<file path="config.mk">
export PLATFORM = asap7
export DESIGN_NAME = mitchell_seq_multiplier_flat
export DESIGN_NICKNAME = d
export VERILOG_FILES = /design/src/rtl/mitchell_seq_multiplier_if.sv /design/src/rtl/mitchell_seq_multiplier.sv /design/src/flat_wrapper.sv
export SDC_FILE = /design/constraint.sdc
export NUM_CORES = 1
export LEC_CHECK = 0
export ABC_CLOCK_PERIOD_IN_PS = 1920
export BUFFER_PORTS_ARGS = -buffer_cell BUFx2_ASAP7_75t_R
export CORE_ASPECT_RATIO = 0.6
export CORE_UTILIZATION = 59
export CORNER = WC
export DETAILED_ROUTE_END_ITERATION = 10
export PLACE_DENSITY = 0.77
export SYNTH_ARGS = -nofsm -noshare
export SYNTH_HDL_FRONTEND = slang
export SYNTH_HIERARCHICAL = 1
export SYNTH_MINIMUM_KEEP_SIZE = 0
export SYNTH_SLANG_ARGS = --single-unit
export TNS_END_PERCENT = 30
</file>
<file path="constraint.sdc">
# times in ps, capacitances in fF
create_clock -name clk -period 1920 [get_ports clk]
set_input_delay 288 -clock clk [delete_from_list [all_inputs] [get_ports clk]]
set_output_delay 288 -clock clk [all_outputs]
set_load 2 [all_outputs]
</file>
<file path="src/rtl/mitchell_seq_multiplier_if.sv">
// -----------------------------------------------------------------------------
// mitchell_seq_multiplier_if
// Handshake bundle for the sequenced Mitchell multiplier.
//   in_valid / in_ready / a / b      : operand side (master drives valid+data)
//   out_valid / out_ready / product  : result side (master drives ready)
//   busy                             : block is working on an operation
// Modports: master (producer/consumer of the block), slave (the multiplier).
// -----------------------------------------------------------------------------
interface mitchell_seq_multiplier_if #(
    parameter int DW = 8
);
    logic              in_valid;
    logic              in_ready;
    logic [DW-1:0]     a;
    logic [DW-1:0]     b;
    logic              out_valid;
    logic              out_ready;
    logic [2*DW-1:0]   product;
    logic              busy;

    modport master (
        output in_valid, a, b, out_ready,
        input  in_ready, out_valid, product, busy
    );

    modport slave (
        input  in_valid, a, b, out_ready,
        output in_ready, out_valid, product, busy
    );
endinterface

</file>
<file path="src/rtl/mitchell_seq_multiplier.sv">
// -----------------------------------------------------------------------------
// mitchell_seq_multiplier
// Sequenced Mitchell logarithmic approximate multiplier. One shared
// log-conversion stage (mitchell_pre_approximate) converts operand A, then
// operand B; the antilog combine then forms the approximate product.
// Ports:
//   clk  : rising-edge clock
//   rst  : asynchronous active-high reset
//   bus  : mitchell_seq_multiplier_if.slave (valid/ready in, valid/ready out,
//          product, busy)
// Optional feature macro: MITCHELL_ZERO_BYPASS_EN -- a zero operand skips the
// conversion/antilog states and the FSM goes straight to DONE with product 0.
// -----------------------------------------------------------------------------

// Leading-one detector, priority encoder and mantissa shifter.
//   a         : unsigned operand
//   k         : position of the leading one
//   x         : bits below the leading one, MSB-aligned (fraction)
//   zero_flag : operand is zero
module mitchell_pre_approximate #(
    parameter int A_BW = 8,
    parameter int K_BW = $clog2(A_BW)
) (
    input  logic [A_BW-1:0] a,
    output logic [K_BW-1:0] k,
    output logic [A_BW-1:0] x,
    output logic            zero_flag
);
    logic [2*A_BW-1:0] shifted_s;
    logic [K_BW:0]     sh_amt_s;

    // Priority encode the leading one and left-align the remaining fraction.
    always_comb begin
        k         = '0;
        zero_flag = (a == '0);
        for (int i = 0; i < A_BW; i++) begin
            if (a[i]) begin
                k = i[K_BW-1:0];
            end else begin
                k = k;
            end
        end
        // Shifting by A_BW-k pushes the leading one just past bit A_BW-1.
        sh_amt_s  = (K_BW+1)'(A_BW) - {1'b0, k};
        shifted_s = {{A_BW{1'b0}}, a} << sh_amt_s;
        x         = shifted_s[A_BW-1:0];
    end
endmodule

module mitchell_seq_multiplier #(
    parameter int DW = 8
) (
    input  logic                       clk,
    input  logic                       rst,
    mitchell_seq_multiplier_if.slave   bus
);
    localparam int KW = $clog2(DW);

    typedef enum logic [2:0] {
        IDLE    = 3'd0,
        LOG_A   = 3'd1,
        LOG_B   = 3'd2,
        ANTILOG = 3'd3,
        DONE    = 3'd4
    } state_t;

    state_t            state;
    logic [DW-1:0]     a_reg, b_reg;
    logic [KW-1:0]     k_a, k_b;
    logic [DW-1:0]     x_a, x_b;
    logic              z_a, z_b;
    logic [2*DW-1:0]   product_reg;
    logic              in_ready_reg, out_valid_reg, busy_reg;

    logic [DW-1:0]     conv_in;
    logic [KW-1:0]     conv_k;
    logic [DW-1:0]     conv_x;
    logic              conv_z;

    logic [DW:0]       s;
    logic [DW:0]       m;
    logic [KW:0]       e_base, e;
    logic [3*DW-1:0]   prod_wide;
    logic [2*DW-1:0]   antilog_val;

    assign conv_in = (state == LOG_A) ? a_reg : b_reg;

    mitchell_pre_approximate #(.A_BW(DW)) u_pre (
        .a         (conv_in),
        .k         (conv_k),
        .x         (conv_x),
        .zero_flag (conv_z)
    );

    // Antilog combine: add fractions, renormalise on carry, shift by exponent.
    always_comb begin
        s      = {1'b0, x_a} + {1'b0, x_b};
        e_base = {1'b0, k_a} + {1'b0, k_b};
        if (s[DW]) begin
            m = s;
            e = e_base + {{KW{1'b0}}, 1'b1};
        end else begin
            m = {1'b1, s[DW-1:0]};
            e = e_base;
        end
        prod_wide = {{(2*DW-1){1'b0}}, m} << e;
        if (z_a || z_b) begin
            antilog_val = '0;
        end else begin
            antilog_val = prod_wide[3*DW-1:DW];
        end
    end

    // Control FSM with registered handshake outputs and datapath registers.
    always_ff @(posedge clk or posedge rst) begin
        if (rst) begin
            state         <= IDLE;
            a_reg         <= '0;
            b_reg         <= '0;
            k_a           <= '0;
            x_a           <= '0;
            z_a           <= 1'b0;
            k_b           <= '0;
            x_b           <= '0;
            z_b           <= 1'b0;
            product_reg   <= '0;
            in_ready_reg  <= 1'b0;
            out_valid_reg <= 1'b0;
            busy_reg      <= 1'b0;
        end else begin
            case (state)
                IDLE: begin
                    if (bus.in_valid && in_ready_reg) begin
                        a_reg        <= bus.a;
                        b_reg        <= bus.b;
                        in_ready_reg <= 1'b0;
                        busy_reg     <= 1'b1;
`ifdef MITCHELL_ZERO_BYPASS_EN
                        if ((bus.a == '0) || (bus.b == '0)) begin
                            product_reg   <= '0;
                            out_valid_reg <= 1'b1;
                            state         <= DONE;
                        end else begin
                            state <= LOG_A;
                        end
`else
                        state <= LOG_A;
`endif
                    end else begin
                        in_ready_reg <= 1'b1;
                        busy_reg     <= 1'b0;
                    end
                end
                LOG_A: begin
                    k_a   <= conv_k;
                    x_a   <= conv_x;
                    z_a   <= conv_z;
                    state <= LOG_B;
                end
                LOG_B: begin
                    k_b   <= conv_k;
                    x_b   <= conv_x;
                    z_b   <= conv_z;
                    state <= ANTILOG;
                end
                ANTILOG: begin
                    product_reg   <= antilog_val;
                    out_valid_reg <= 1'b1;
                    state         <= DONE;
                end
                DONE: begin
                    if (bus.out_ready) begin
                        out_valid_reg <= 1'b0;
                        in_ready_reg  <= 1'b1;
                        busy_reg      <= 1'b0;
                        state         <= IDLE;
                    end else begin
                        state <= DONE;
                    end
                end
                default: begin
                    state         <= IDLE;
                    in_ready_reg  <= 1'b0;
                    out_valid_reg <= 1'b0;
                    busy_reg      <= 1'b0;
                end
            endcase
        end
    end

    assign bus.in_ready  = in_ready_reg;
    assign bus.out_valid = out_valid_reg;
    assign bus.product   = product_reg;
    assign bus.busy      = busy_reg;
endmodule

</file>
<file path="src/flat_wrapper.sv">
// flat-port wrapper written by rule: the top's interface ports become plain ports
module mitchell_seq_multiplier_flat 
#(
    parameter int DW = 8
)
  (clk, rst, bus_in_valid, bus_a, bus_b, bus_out_ready, bus_in_ready, bus_out_valid, bus_product, bus_busy);
  mitchell_seq_multiplier_if #(.DW(DW)) bus_i ();
  input  logic clk;
  input  logic rst;
  input wire logic [$bits(bus_i.in_valid)-1:0] bus_in_valid;
  input wire logic [$bits(bus_i.a)-1:0] bus_a;
  input wire logic [$bits(bus_i.b)-1:0] bus_b;
  input wire logic [$bits(bus_i.out_ready)-1:0] bus_out_ready;
  output wire logic [$bits(bus_i.in_ready)-1:0] bus_in_ready;
  output wire logic [$bits(bus_i.out_valid)-1:0] bus_out_valid;
  output wire logic [$bits(bus_i.product)-1:0] bus_product;
  output wire logic [$bits(bus_i.busy)-1:0] bus_busy;
  assign bus_i.in_valid = bus_in_valid;
  assign bus_i.a = bus_a;
  assign bus_i.b = bus_b;
  assign bus_i.out_ready = bus_out_ready;
  assign bus_in_ready = bus_i.in_ready;
  assign bus_out_valid = bus_i.out_valid;
  assign bus_product = bus_i.product;
  assign bus_busy = bus_i.busy;
  mitchell_seq_multiplier #(.DW(DW)) u_core (.clk(clk), .rst(rst), .bus(bus_i));
endmodule
</file>
==> impl_results.md, run 1 <==
* Result of the run: complete, no violations
* Critical path launch point: u_core/state[2]
* Routed length on M4 at 166 um
* Layout cell share with drive strength beyond 1 at 0.3696
* Total die area at 154.8 um2
* Endpoint arrival time on the critical path at 880 ps
* Register clock-pin slew on the reported worst setup and hold paths at 34 ps
* Die outline width at 15.41 um
* CTS sink count at 62
* Initial Utilization at 0.6094
* Quantity of gates resized following cts at 0
* Count of buffers from port buffering at 38
* Worst relative slew slack at 0.2689
* Transition time at the pin with the least slew margin at 234.0 ps
* Launch point of the worst reg-to-reg path: u_core/state[2]
* Maximum count of clock buffers along a single path at 2
* DIE HEIGHT at 10.05 um
* Most frequent cells in the layout: DFFASRHQNx1_ASAP7_75t_R, TIEHIx1_ASAP7_75t_R, NAND2x1_ASAP7_75t_R, OA21x2_ASAP7_75t_R, BUFx2_ASAP7_75t_R
* Netlist area before placement at 63.64 um2
* Vias in the first global route at 4049
* Remaining design rule violation count at 0
* Required time reported for the critical path endpoint at 2002 ps
* Clock insertion delay at the later pin of the skew report at 91 ps
* Area overhead of the layout relative to synthesis at 11.04%
* Fin. max-slew vios at 0
* Cell depth of the worst min-delay path at 1
* YS warnings at 34
* Critical path fanouts, max at 31
* Routability congestion estimate at 0.5807
* Clock root buffer master: BUFx4_ASAP7_75t_R
* Total Wirelength at 1227 um
* Rows at 29
* Tcrit/Tclk final at 0.4157
* Flip-flop count of the largest register, all copies and words added at 16
* Area inside the core boundary at 104.4 um2
* Post-layout minimum cycle time at 798.1 ps
* Number of hold violations in the final report at 0
* Overall via count from detail_route at 4654
* R2r endpoint: u_core/x_a[4]
* Type of the tightest min-delay check: register to register
* Total inserted antenna cells at 0
* Combined area of the multi-input logic cells at 35.87 um2
* Residual antenna-violating net count after detailed routing at 0
* Fill cells at 558
* Worst Setup Path Type: register to register
* Via count normalized by instance count at 7.630
* Endpoint with the worst hold slack: u_core/bus.busy
* Type of origin of the critical path: register
* RSZ-0062 raised after global routing: no
* TritonCTS clock tree: built
* Critical hold path startpoint: u_core/bus.busy
* Per-instance average area after synthesis at 0.1381 um2
* Portion of the post-synthesis area used by sequential elements at 0.3693
* Primary FF master, synth: DFFASRHQNx1_ASAP7_75t_R
* Cts bufs inserted at 9
* Critical path endpoint category: register
* Remaining global-route overflow at 0
* Fraction of registers with async set or reset after synthesis at 1.000
* Clock H-tree levels at 3
* Worst setup skew after layout at 6.907 ps
* Maximum number of pins on one net before global-route repair at 42
* M3 Wirelength at 526 um
* Global-route wire length before repair at 2010 um
* R2R setup slack at 1122 ps
* Number of detailed-route iterations in the first pass at 4
* Routed wire length per instance at 2.011 um
* Logic depth of the worst register-to-register path at 11
* NumNets Final at 570
* Fin Setup TNS at 0 ps
* Sequential cell area at 23.50 um2
* Setup-violating endpoint count in the final report at 0
* Overall routing resource usage at 0.09974
* Highest achievable clock rate at 1.253 GHz
* Wire length on M2 at 506 um
* # Max-Cap Violations at 0
* Detailed placement HPWL at 949.7 um
* Setup bufs post-CTS at 0
* Number of register bits inferred by synthesis at 62
* DRC marker count from the first detailed-route iteration at 91
* Distinct cell type count after synthesis at 40
* Top Ports at 39
* Gate Count Post-Synth at 461
* CTS Hold Buffers Added at 0
[through the flow]
step | cells | hold slack, ps | instance area (um2) | worst slack, ps | util
finish | 610 | 83.92 | 70.67 | 1122 | 0.6767
floorplan | 522 | 79.56 | 66.31 | 1176 | -
global route | 610 | 87.32 | 70.67 | 1099 | 0.6767
detailed placement | 594 | 85.31 | 68.79 | 1141 | 0.6587
global placement | 594 | 83.05 | 68.79 | 1154 | 0.6587
CTS | 610 | 84.99 | 70.67 | 1132 | 0.6767
[worst max-delay path by stage]
stage,cells after the start,endpoint,slack [ps]
final,11,u_core/x_a[4],1122
after global routing,11,u_core/x_a[4],1099
after CTS,11,u_core/x_a[4],1132
after detailed placement,11,u_core/x_a[4],1141
after global placement,11,u_core/x_a[4],1154
after floorplan,15,u_core/x_a[4],1176
[cell type report]
type                       count  share of cell area
timing repair buffer          43             0.04436
tie                           63             0.03899
multi-input combinational    327              0.5075
clock inverter                 3            0.003920
clock buffer                  13             0.02269
sequential                    62              0.3326
inverter                      41             0.02600
tap                           58             0.02393
[synth_stat cells, types with 3 or more instances]
library cell              n  area (um2)
AND2x2_ASAP7_75t_R       28       2.449
AND3x1_ASAP7_75t_R       13       1.137
AND4x1_ASAP7_75t_R        3      0.3062
AO211x2_ASAP7_75t_R       3      0.6998
AO21x1_ASAP7_75t_R       22       1.925
AO222x2_ASAP7_75t_R       4      0.6998
AO22x1_ASAP7_75t_R        8       1.050
AO32x1_ASAP7_75t_R       13       1.516
AOI211x1_ASAP7_75t_R      3      0.5249
AOI21x1_ASAP7_75t_R      15       1.750
AOI22x1_ASAP7_75t_R       4      0.5832
BUFx2_ASAP7_75t_R        23       1.677
BUFx3_ASAP7_75t_R         3      0.2624
BUFx6f_ASAP7_75t_R        3      0.4374
DFFASRHQNx1_ASAP7_75t_R  62       23.50
FAx1_ASAP7_75t_R          3      0.6124
INVx1_ASAP7_75t_R        40       1.750
MAJx2_ASAP7_75t_R         3      0.3937
NAND2x1_ASAP7_75t_R      54       4.724
NOR2x1_ASAP7_75t_R       10      0.8748
OA211x2_ASAP7_75t_R      12       1.400
OA21x2_ASAP7_75t_R       49       5.001
OA22x2_ASAP7_75t_R        4      0.5832
OAI21x1_ASAP7_75t_R       6      0.6998
OR2x2_ASAP7_75t_R        15       1.312
OR3x1_ASAP7_75t_R        16       1.400
OR4x1_ASAP7_75t_R         4      0.4082
XNOR2x2_ASAP7_75t_R      12       1.925
XOR2x2_ASAP7_75t_R        7       1.123
[logic make-up (layout without fill, tap and decap cells)]
group,after synthesis,in the layout,synth area share
adders and majority gates,6,6,0.01581
xor gates and xnor gates,21,21,0.05338
and+or+nand+nor,147,147,0.2082
other,2,63,0.001375
DFF,62,62,0.3693
buffers and inverters,70,100,0.06575
AOI/OAI and AO/OA,153,153,0.2861
[worst max-delay path: stages, from the launching register on]
cell                     delay [ps]
DFFASRHQNx1_ASAP7_75t_R         132
INVx1_ASAP7_75t_R                59
OR3x1_ASAP7_75t_R                36
BUFx2_ASAP7_75t_R               111
AOI21x1_ASAP7_75t_R              69
OR2x2_ASAP7_75t_R                53
AO21x1_ASAP7_75t_R               58
OA211x2_ASAP7_75t_R              83
OR2x2_ASAP7_75t_R                46
OR3x1_ASAP7_75t_R                42
AO32x1_ASAP7_75t_R               51
OA21x2_ASAP7_75t_R               39
[layer usage]
metal / GRT usage / vias up / part of all wire
M4: 0.03281 / 42 / 0.14
M5: 0.02063 / 0 / 0.023
M1: - / 1703 / -
M2: 0.2676 / 2580 / 0.41
M6: 0 / 0 / 0
M3: 0.1687 / 329 / 0.43
M7: 0 / - / 0
Power of run 1 is not shown: default switching activity piles up to over one toggle a cycle in this logic, so the estimate is an artifact.
==> run 2: changes to the inputs <==
--- a/config.mk
+++ b/config.mk
@@ -5,7 +5,8 @@
 export SDC_FILE = /design/constraint.sdc
 export NUM_CORES = 1
 export LEC_CHECK = 0
-export ABC_CLOCK_PERIOD_IN_PS = 1920
+export ABC_AREA = 1
+export ABC_CLOCK_PERIOD_IN_PS = 830
 export BUFFER_PORTS_ARGS = -buffer_cell BUFx2_ASAP7_75t_R
 export CORE_ASPECT_RATIO = 0.6
 export CORE_UTILIZATION = 59
==> constraint.sdc (replaced) <==
# times in ps, capacitances in fF
create_clock -name clk -period 830 [get_ports clk]
set_input_delay 124.5 -clock clk [delete_from_list [all_inputs] [get_ports clk]]
set_output_delay 124.5 -clock clk [all_outputs]
set_load 2 [all_outputs]
==> impl_results.md, run 2 <==
* Result of the run: complete, no violations (unchanged)
* Synth top area share at 0.3558 (was 0.3693)
* Vias in the first global route at 4075 (was 4049)
* Type of the tightest min-delay check: input pin to asynchronous set/reset pin (was register to register)
* # Max-Cap Violations at 0 (unchanged)
* Detailed placement HPWL at 939.4 um (was 949.7 um)
* CTS sink count at 62 (unchanged)
* Count of buffers from port buffering at 38 (unchanged)
* Fraction of registers with async set or reset after synthesis at 1.000 (unchanged)
* Rows at 30 (was 29)
* Maximum number of pins on one net before global-route repair at 35 (was 42)
* Fin. max-slew vios at 0 (unchanged)
* CTS Hold Buffers Added at 0 (unchanged)
* Post-layout minimum cycle time at 748.5 ps (was 798.1 ps)
* Critical path fanouts, max at 21 (was 31)
* DRC marker count from the first detailed-route iteration at 116 (was 91)
* Critical path endpoint category: register (unchanged)
* Synth top cells by count: INVx1_ASAP7_75t_R, DFFASRHQNx1_ASAP7_75t_R, NOR2x1_ASAP7_75t_R (was DFFASRHQNx1_ASAP7_75t_R, NAND2x1_ASAP7_75t_R, OA21x2_ASAP7_75t_R)
* Number of hold violations in the final report at 0 (unchanged)
* Highest achievable clock rate at 1.336 GHz (was 1.253 GHz)
* Tcrit/Tclk final at 0.9018 (was 0.4157)
* Post-synthesis share of cell area spent on and, or, nand and nor gates at 0.2342 (was 0.2082)
* Remaining design rule violation count at 0 (unchanged)
* Worst relative slew slack at 0.2552 (was 0.2689)
* Crit-path most repeated cell: OAI21x1_ASAP7_75t_R
* Setup-violating endpoint count in the final report at 0 (unchanged)
* Total inserted antenna cells at 0 (unchanged)
* Compound-Gate Fraction of Synth Area at 0.2710 (was 0.2861)
* Clock root buffer master: BUFx4_ASAP7_75t_R (unchanged)
* Cts bufs inserted at 9 (unchanged)
* Register clock-pin slew on the reported worst setup and hold paths at 38 ps (was 34 ps)
* NumNets Final at 632 (was 570)
* Clock insertion delay at the later pin of the skew report at 93 ps (was 91 ps)
* Die outline width at 15.66 um (was 15.41 um)
* Wire length on M2 at 483 um (was 506 um)
* Area inside the core boundary at 110.2 um2 (was 104.4 um2)
* Number of detailed-route iterations in the first pass at 4 (unchanged)
* Most common cell after layout, fill and taps aside: INVx1_ASAP7_75t_R
* Required time reported for the critical path endpoint at 895 ps (was 2002 ps)
* Per-instance average area after synthesis at 0.1283 um2 (was 0.1381 um2)
* Quantity of gates resized following cts at 0 (unchanged)
* Post-synthesis share of cell area spent on xor and xnor gates at 0.04878 (was 0.05338)
* Remaining global-route overflow at 0 (unchanged)
* Gate Count Post-Synth at 515 (was 461)
* TritonCTS clock tree: built (unchanged)
* Flip-flop count of the largest register, all copies and words added at 16 (unchanged)
* Area overhead of the layout relative to synthesis at 11.72% (was 11.04%)
* Worst-path cell chain: INVx1, NOR2x1, AO21x1, OAI21x1, NOR2x2, INVx2, AOI21x1, NAND2x2, XOR2x2, OAI21x1, OAI21x1, AND3x1, AO21x1 (was INVx1, OR3x1, BUFx2, AOI21x1, OR2x2, AO21x1, OA211x2, OR2x2, OR3x1, AO32x1, OA21x2)
* Distinct cell type count after synthesis at 34 (was 40)
* Adder-cell area share of the yosys netlist at 0.009269 (was 0.01581)
* Most frequent cells in the layout: INVx1_ASAP7_75t_R, DFFASRHQNx1_ASAP7_75t_R, TIEHIx1_ASAP7_75t_R, NOR2x1_ASAP7_75t_R, NAND2x1_ASAP7_75t_R (was DFFASRHQNx1_ASAP7_75t_R, TIEHIx1_ASAP7_75t_R, NAND2x1_ASAP7_75t_R, OA21x2_ASAP7_75t_R, BUFx2_ASAP7_75t_R)
* Number of register bits inferred by synthesis at 62 (unchanged)
* Top Ports at 39 (unchanged)
* Total Wirelength at 1178 um (was 1227 um)
* Routed wire length per instance at 1.748 um (was 2.011 um)
* Transition time at the pin with the least slew margin at 238.3 ps (was 234.0 ps)
* Maximum count of clock buffers along a single path at 2 (unchanged)
* Main combinational cell family by area after synthesis: compound AO/OA/AOI/OAI gates (unchanged)
* Fin Setup TNS at 0 ps (unchanged)
* Via count normalized by instance count at 6.764 (was 7.630)
* Most used standard cell by instance count after synthesis: INVx1_ASAP7_75t_R (was DFFASRHQNx1_ASAP7_75t_R)
* Global-route wire length before repair at 1957 um (was 2010 um)
* RSZ-0062 raised after global routing: no (unchanged)
* Overall routing resource usage at 0.09583 (was 0.09974)
* Initial Utilization at 0.5993 (was 0.6094)
* DIE HEIGHT at 10.20 um (was 10.05 um)
* Clock H-tree levels at 3 (unchanged)
* Worst Setup Path Type: register to register (unchanged)
* Type of origin of the critical path: register (unchanged)
* M3 Wirelength at 521 um (was 526 um)
* Routed length on M4 at 154 um (was 166 um)
* Layout cell share with drive strength beyond 1 at 0.2134 (was 0.3696)
* Worst setup skew after layout at 6.955 ps (was 6.907 ps)
* Primary FF master, synth: DFFASRHQNx1_ASAP7_75t_R (unchanged)
* Dominant cell type by area after synthesis: DFFASRHQNx1_ASAP7_75t_R (unchanged)
* Overall via count from detail_route at 4559 (was 4654)
* Largest stage delay, worst path at 117 ps (was 132 ps)
* Setup bufs post-CTS at 0 (unchanged)
* Portion of the post-synthesis area used by sequential elements at 0.3558 (was 0.3693)
* Residual antenna-violating net count after detailed routing at 0 (unchanged)
* Slowest-stage cell, CP: DFFASRHQNx1_ASAP7_75t_R (unchanged)
* Leading cell types by total area after synthesis: DFFASRHQNx1_ASAP7_75t_R, OAI21x1_ASAP7_75t_R, NOR2x1_ASAP7_75t_R (was DFFASRHQNx1_ASAP7_75t_R, OA21x2_ASAP7_75t_R, NAND2x1_ASAP7_75t_R)
* Hold Slack at 53.86 ps (was 83.92 ps)
* Netlist area before placement at 66.06 um2 (was 63.64 um2)
* Endpoint arrival time on the critical path at 813 ps (was 880 ps)
* YS warnings at 34 (unchanged)
* Total die area at 159.7 um2 (was 154.8 um2)
* Routability congestion estimate at 0.6429 (was 0.5807)
[run 2: changes by cell type after synthesis, sizes merged, moves of 18 or more]
cell | previous run | this run
NOR2 | 10 | 68
OAI21 | 6 | 54
INV | 41 | 78
OA21 | 49 | 14
AO21 | 22 | 51
AOI21 | 15 | 36
AND2 | 28 | 10
[run 2: area by class of cell]
type	instances	area, um2
Multi-Input combinational cell	352	37.21
Clock buffer	9	0.9185
Clock inverter	7	0.9185
Tie cell	63	2.756
Sequential cell	62	23.50
Fill cell	590	36.42
Timing Repair Buffer	43	3.135
Tap cell	60	1.750
Inverter	78	3.616
[run 2: path summary, 6_finish.rpt]
check                      slack [ps]              startpoint                     end  cells after the start
max                                82         u_core/state[2]           u_core/x_a[4]                     13
min                                54                     rst         u_core/b_reg[6]                      2
max reg2reg                        82         u_core/state[2]           u_core/x_a[4]                     13
min reg2reg                        82  u_core/bus.product[12]  u_core/bus.product[12]                      1
max in group asynchronous         574                     rst           u_core/x_a[6]                      3
min in group clk                   56                bus_a[5]         u_core/a_reg[5]                      2
[run 2: worst max-delay path: cells and delay by family, from the launching register on]
family	cells	cell delay [ps]
AOI/OAI and AO/OA	6	237
xor gates and xnor gates	1	79
buffers and inverters	2	56
DFF	1	117
and+or+nand+nor	4	224
[run 2: kinds of logic after synthesis]
group	count (synthesis)
xor gates and xnor gates	20
DFF	62
AOI/OAI and AO/OA	166
adders and majority gates	3
buffers and inverters	99
other	2
and+or+nand+nor	163
[run 2: layer usage]
layer | vias to the layer above | share of wire | track usage
M1 | 1765 | - | -
M3 | 287 | 0.44 | 0.1692
M5 | 0 | 0.016 | 0.01710
M6 | 0 | 0 | 0
M4 | 24 | 0.13 | 0.03117
M7 | - | 0 | 0
M2 | 2483 | 0.41 | 0.2518
[run 2: stage by stage]
stage | setup WS (ps) | instances | cell area (um2) | utilization
2_1_floorplan | 130.4 | 576 | 68.73 | -
3_3_place_gp | 118.6 | 658 | 71.97 | 0.6529
3_5_place_dp | 92.60 | 658 | 71.97 | 0.6529
4_1_cts | 88.50 | 674 | 73.80 | 0.6696
5_1_grt | 58.95 | 674 | 73.80 | 0.6696
6_report | 81.54 | 674 | 73.80 | 0.6696
Power of run 2 is left out for the same reason.
==> run 3: changes to the inputs <==
--- a/config.mk
+++ b/config.mk
@@ -13,6 +13,7 @@
 export CORNER = WC
 export DETAILED_ROUTE_END_ITERATION = 10
 export PLACE_DENSITY = 0.77
+export REMOVE_ABC_BUFFERS = 1
 export SYNTH_ARGS = -nofsm -noshare
 export SYNTH_HDL_FRONTEND = slang
 export SYNTH_HIERARCHICAL = 1
==> impl_results.md, run 3 (same netlist as run 2, synthesis figures left out) <==
* Initial Utilization at 0.5993 (unchanged)
* Detailed placement HPWL at 944.7 um (was 939.4 um)
* NumNets Final at 632 (unchanged)
* Remaining global-route overflow at 0 (unchanged)
* Maximum number of pins on one net before global-route repair at 40 (was 35)
* Cts bufs inserted at 9 (unchanged)
* CTS Hold Buffers Added at 0 (unchanged)
* Remaining design rule violation count at 0 (unchanged)
* Type of the tightest min-delay check: input pin to register (was input pin to asynchronous set/reset pin)
* Type of origin of the critical path: register (unchanged)
* Residual antenna-violating net count after detailed routing at 0 (unchanged)
* Layout cell share with drive strength beyond 1 at 0.2134 (unchanged)
* RSZ-0062 raised after global routing: no (unchanged)
* Total die area at 159.7 um2 (unchanged)
* Worst setup skew after layout at 6.910 ps (was 6.955 ps)
* Most frequent cells in the layout: INVx1_ASAP7_75t_R, DFFASRHQNx1_ASAP7_75t_R, TIEHIx1_ASAP7_75t_R, NOR2x1_ASAP7_75t_R, NAND2x1_ASAP7_75t_R (unchanged)
* Overall via count from detail_route at 4625 (was 4559)
* Maximum count of clock buffers along a single path at 2 (unchanged)
* Area inside the core boundary at 110.2 um2 (unchanged)
* Required time reported for the critical path endpoint at 894 ps (was 895 ps)
* Result of the run: complete, no violations (unchanged)
* Largest stage delay, worst path at 120 ps (was 117 ps)
* CP bufs+invs at 2 (unchanged)
* Setup bufs post-CTS at 0 (unchanged)
* Number of detailed-route iterations in the first pass at 4 (unchanged)
* Global-route wire length before repair at 1981 um (was 1957 um)
* Endpoint arrival time on the critical path at 826 ps (was 813 ps)
* Post-layout minimum cycle time at 762.3 ps (was 748.5 ps)
* Slowest-stage cell, CP: NOR2x1_ASAP7_75t_R (was DFFASRHQNx1_ASAP7_75t_R)
* Count of buffers from port buffering at 38 (unchanged)
* Worst relative slew slack at 0.2491 (was 0.2552)
* Critical path endpoint category: register (unchanged)
* Crit-path most repeated cell: OAI21x1_ASAP7_75t_R (unchanged)
* Highest achievable clock rate at 1.312 GHz (was 1.336 GHz)
* Routed wire length per instance at 1.764 um (was 1.748 um)
* Top Ports at 39 (unchanged)
* Critical path fanouts, max at 21 (unchanged)
* Vias in the first global route at 4156 (was 4075)
* Overall routing resource usage at 0.09709 (was 0.09583)
* DRC marker count from the first detailed-route iteration at 110 (was 116)
* Clock H-tree levels at 3 (unchanged)
* Number of hold violations in the final report at 0 (unchanged)
* Transition time at the pin with the least slew margin at 240.3 ps (was 238.3 ps)
* Most common cell after layout, fill and taps aside: INVx1_ASAP7_75t_R (unchanged)
* Family with the most delay on the worst path: compound AO/OA/AOI/OAI gates (unchanged)
* Quantity of gates resized following cts at 0 (unchanged)
* Launch point of the worst reg-to-reg path: u_core/state[2] (unchanged)
* Fin Setup TNS at 0 ps (unchanged)
* Fin. max-slew vios at 0 (unchanged)
* Setup-violating endpoint count in the final report at 0 (unchanged)
* Flip-flop count of the largest register, all copies and words added at 16 (unchanged)
* Register clock-pin slew on the reported worst setup and hold paths at 38 ps (about the same)
* Critical path launch point: u_core/state[2] (unchanged)
* TritonCTS clock tree: built (unchanged)
* Area overhead of the layout relative to synthesis at 11.92% (was 11.72%)
* Clock insertion delay at the later pin of the skew report at 93 ps (about the same)
* Routability congestion estimate at 0.5844 (was 0.6429)
* DIE HEIGHT at 10.20 um (unchanged)
* Worst Setup Path Type: register to register (unchanged)
* Rows at 30 (unchanged)
* Total inserted antenna cells at 0 (unchanged)
* Total Wirelength at 1189 um (was 1178 um)
* Critical hold path startpoint: bus_a[2]
* # Max-Cap Violations at 0 (unchanged)
* Clock root buffer master: BUFx4_ASAP7_75t_R (unchanged)
* Die outline width at 15.66 um (unchanged)
* Worst-path cell chain: INVx1, NOR2x1, AO21x1, OAI21x1, INVx1, OAI21x1, AOI21x1, NAND2x2, XOR2x2, OAI21x1, OAI21x1, AND3x1, AO21x1 (was INVx1, NOR2x1, AO21x1, OAI21x1, NOR2x2, INVx2, AOI21x1, NAND2x2, XOR2x2, OAI21x1, OAI21x1, AND3x1, AO21x1)
* Via count normalized by instance count at 6.862 (was 6.764)
* Tcrit/Tclk final at 0.9185 (was 0.9018)
* CTS sink count at 62 (unchanged)
## run 3: cell count changes in the layout (fill, tap and decap cells not counted), sizes merged
cell  delta
INV      -2
BUF      +2
## run 3: per-stage QoR
stage	worst slack, ps	cell area [um2]	hold slack [ps]	utilization	std cells
floorplan	22.46	67.05	80.02	-	555
global placement	112.6	71.97	84.48	0.6529	658
detailed placement	87.55	71.97	84.81	0.6529	658
CTS	77.81	73.94	54.93	0.6708	674
global route	49.45	73.94	49.76	0.6708	674
finish	67.67	73.94	55.93	0.6708	674
## run 3: area by class of cell
class | instances | area [um2]
clock buffer | 11 | 1.268
clock inverter | 5 | 0.6998
fill | 587 | 36.29
inverter | 78 | 3.616
timing repair buffer | 43 | 3.135
tap | 60 | 1.750
tie | 63 | 2.756
multi-input combinational | 352 | 37.21
sequential | 62 | 23.50
## run 3: metal layers
layer | track usage | up-vias | wire (um)
M4 | 0.03686 | 32 | 164
M1 | - | 1765 | -
M7 | 0 | - | 0
M5 | 0.02117 | 0 | 23
M2 | 0.2519 | 2482 | 482
M6 | 0 | 0 | 0
M3 | 0.1668 | 346 | 518
## run 3: path summary, 6_finish.rpt
check	to	slack [ps]	cells past startpoint
min in group asynchronous	u_core/bus.busy	67	2
worst max register to register	u_core/x_a[4]	68	13
worst max-delay path	u_core/x_a[4]	68	13
worst min-delay path	u_core/a_reg[2]	56	2
max in group asynchronous	u_core/k_b[2]	576	3
worst min register to register	u_core/bus.product[13]	85	1
Power of run 3 is left out for the same reason.
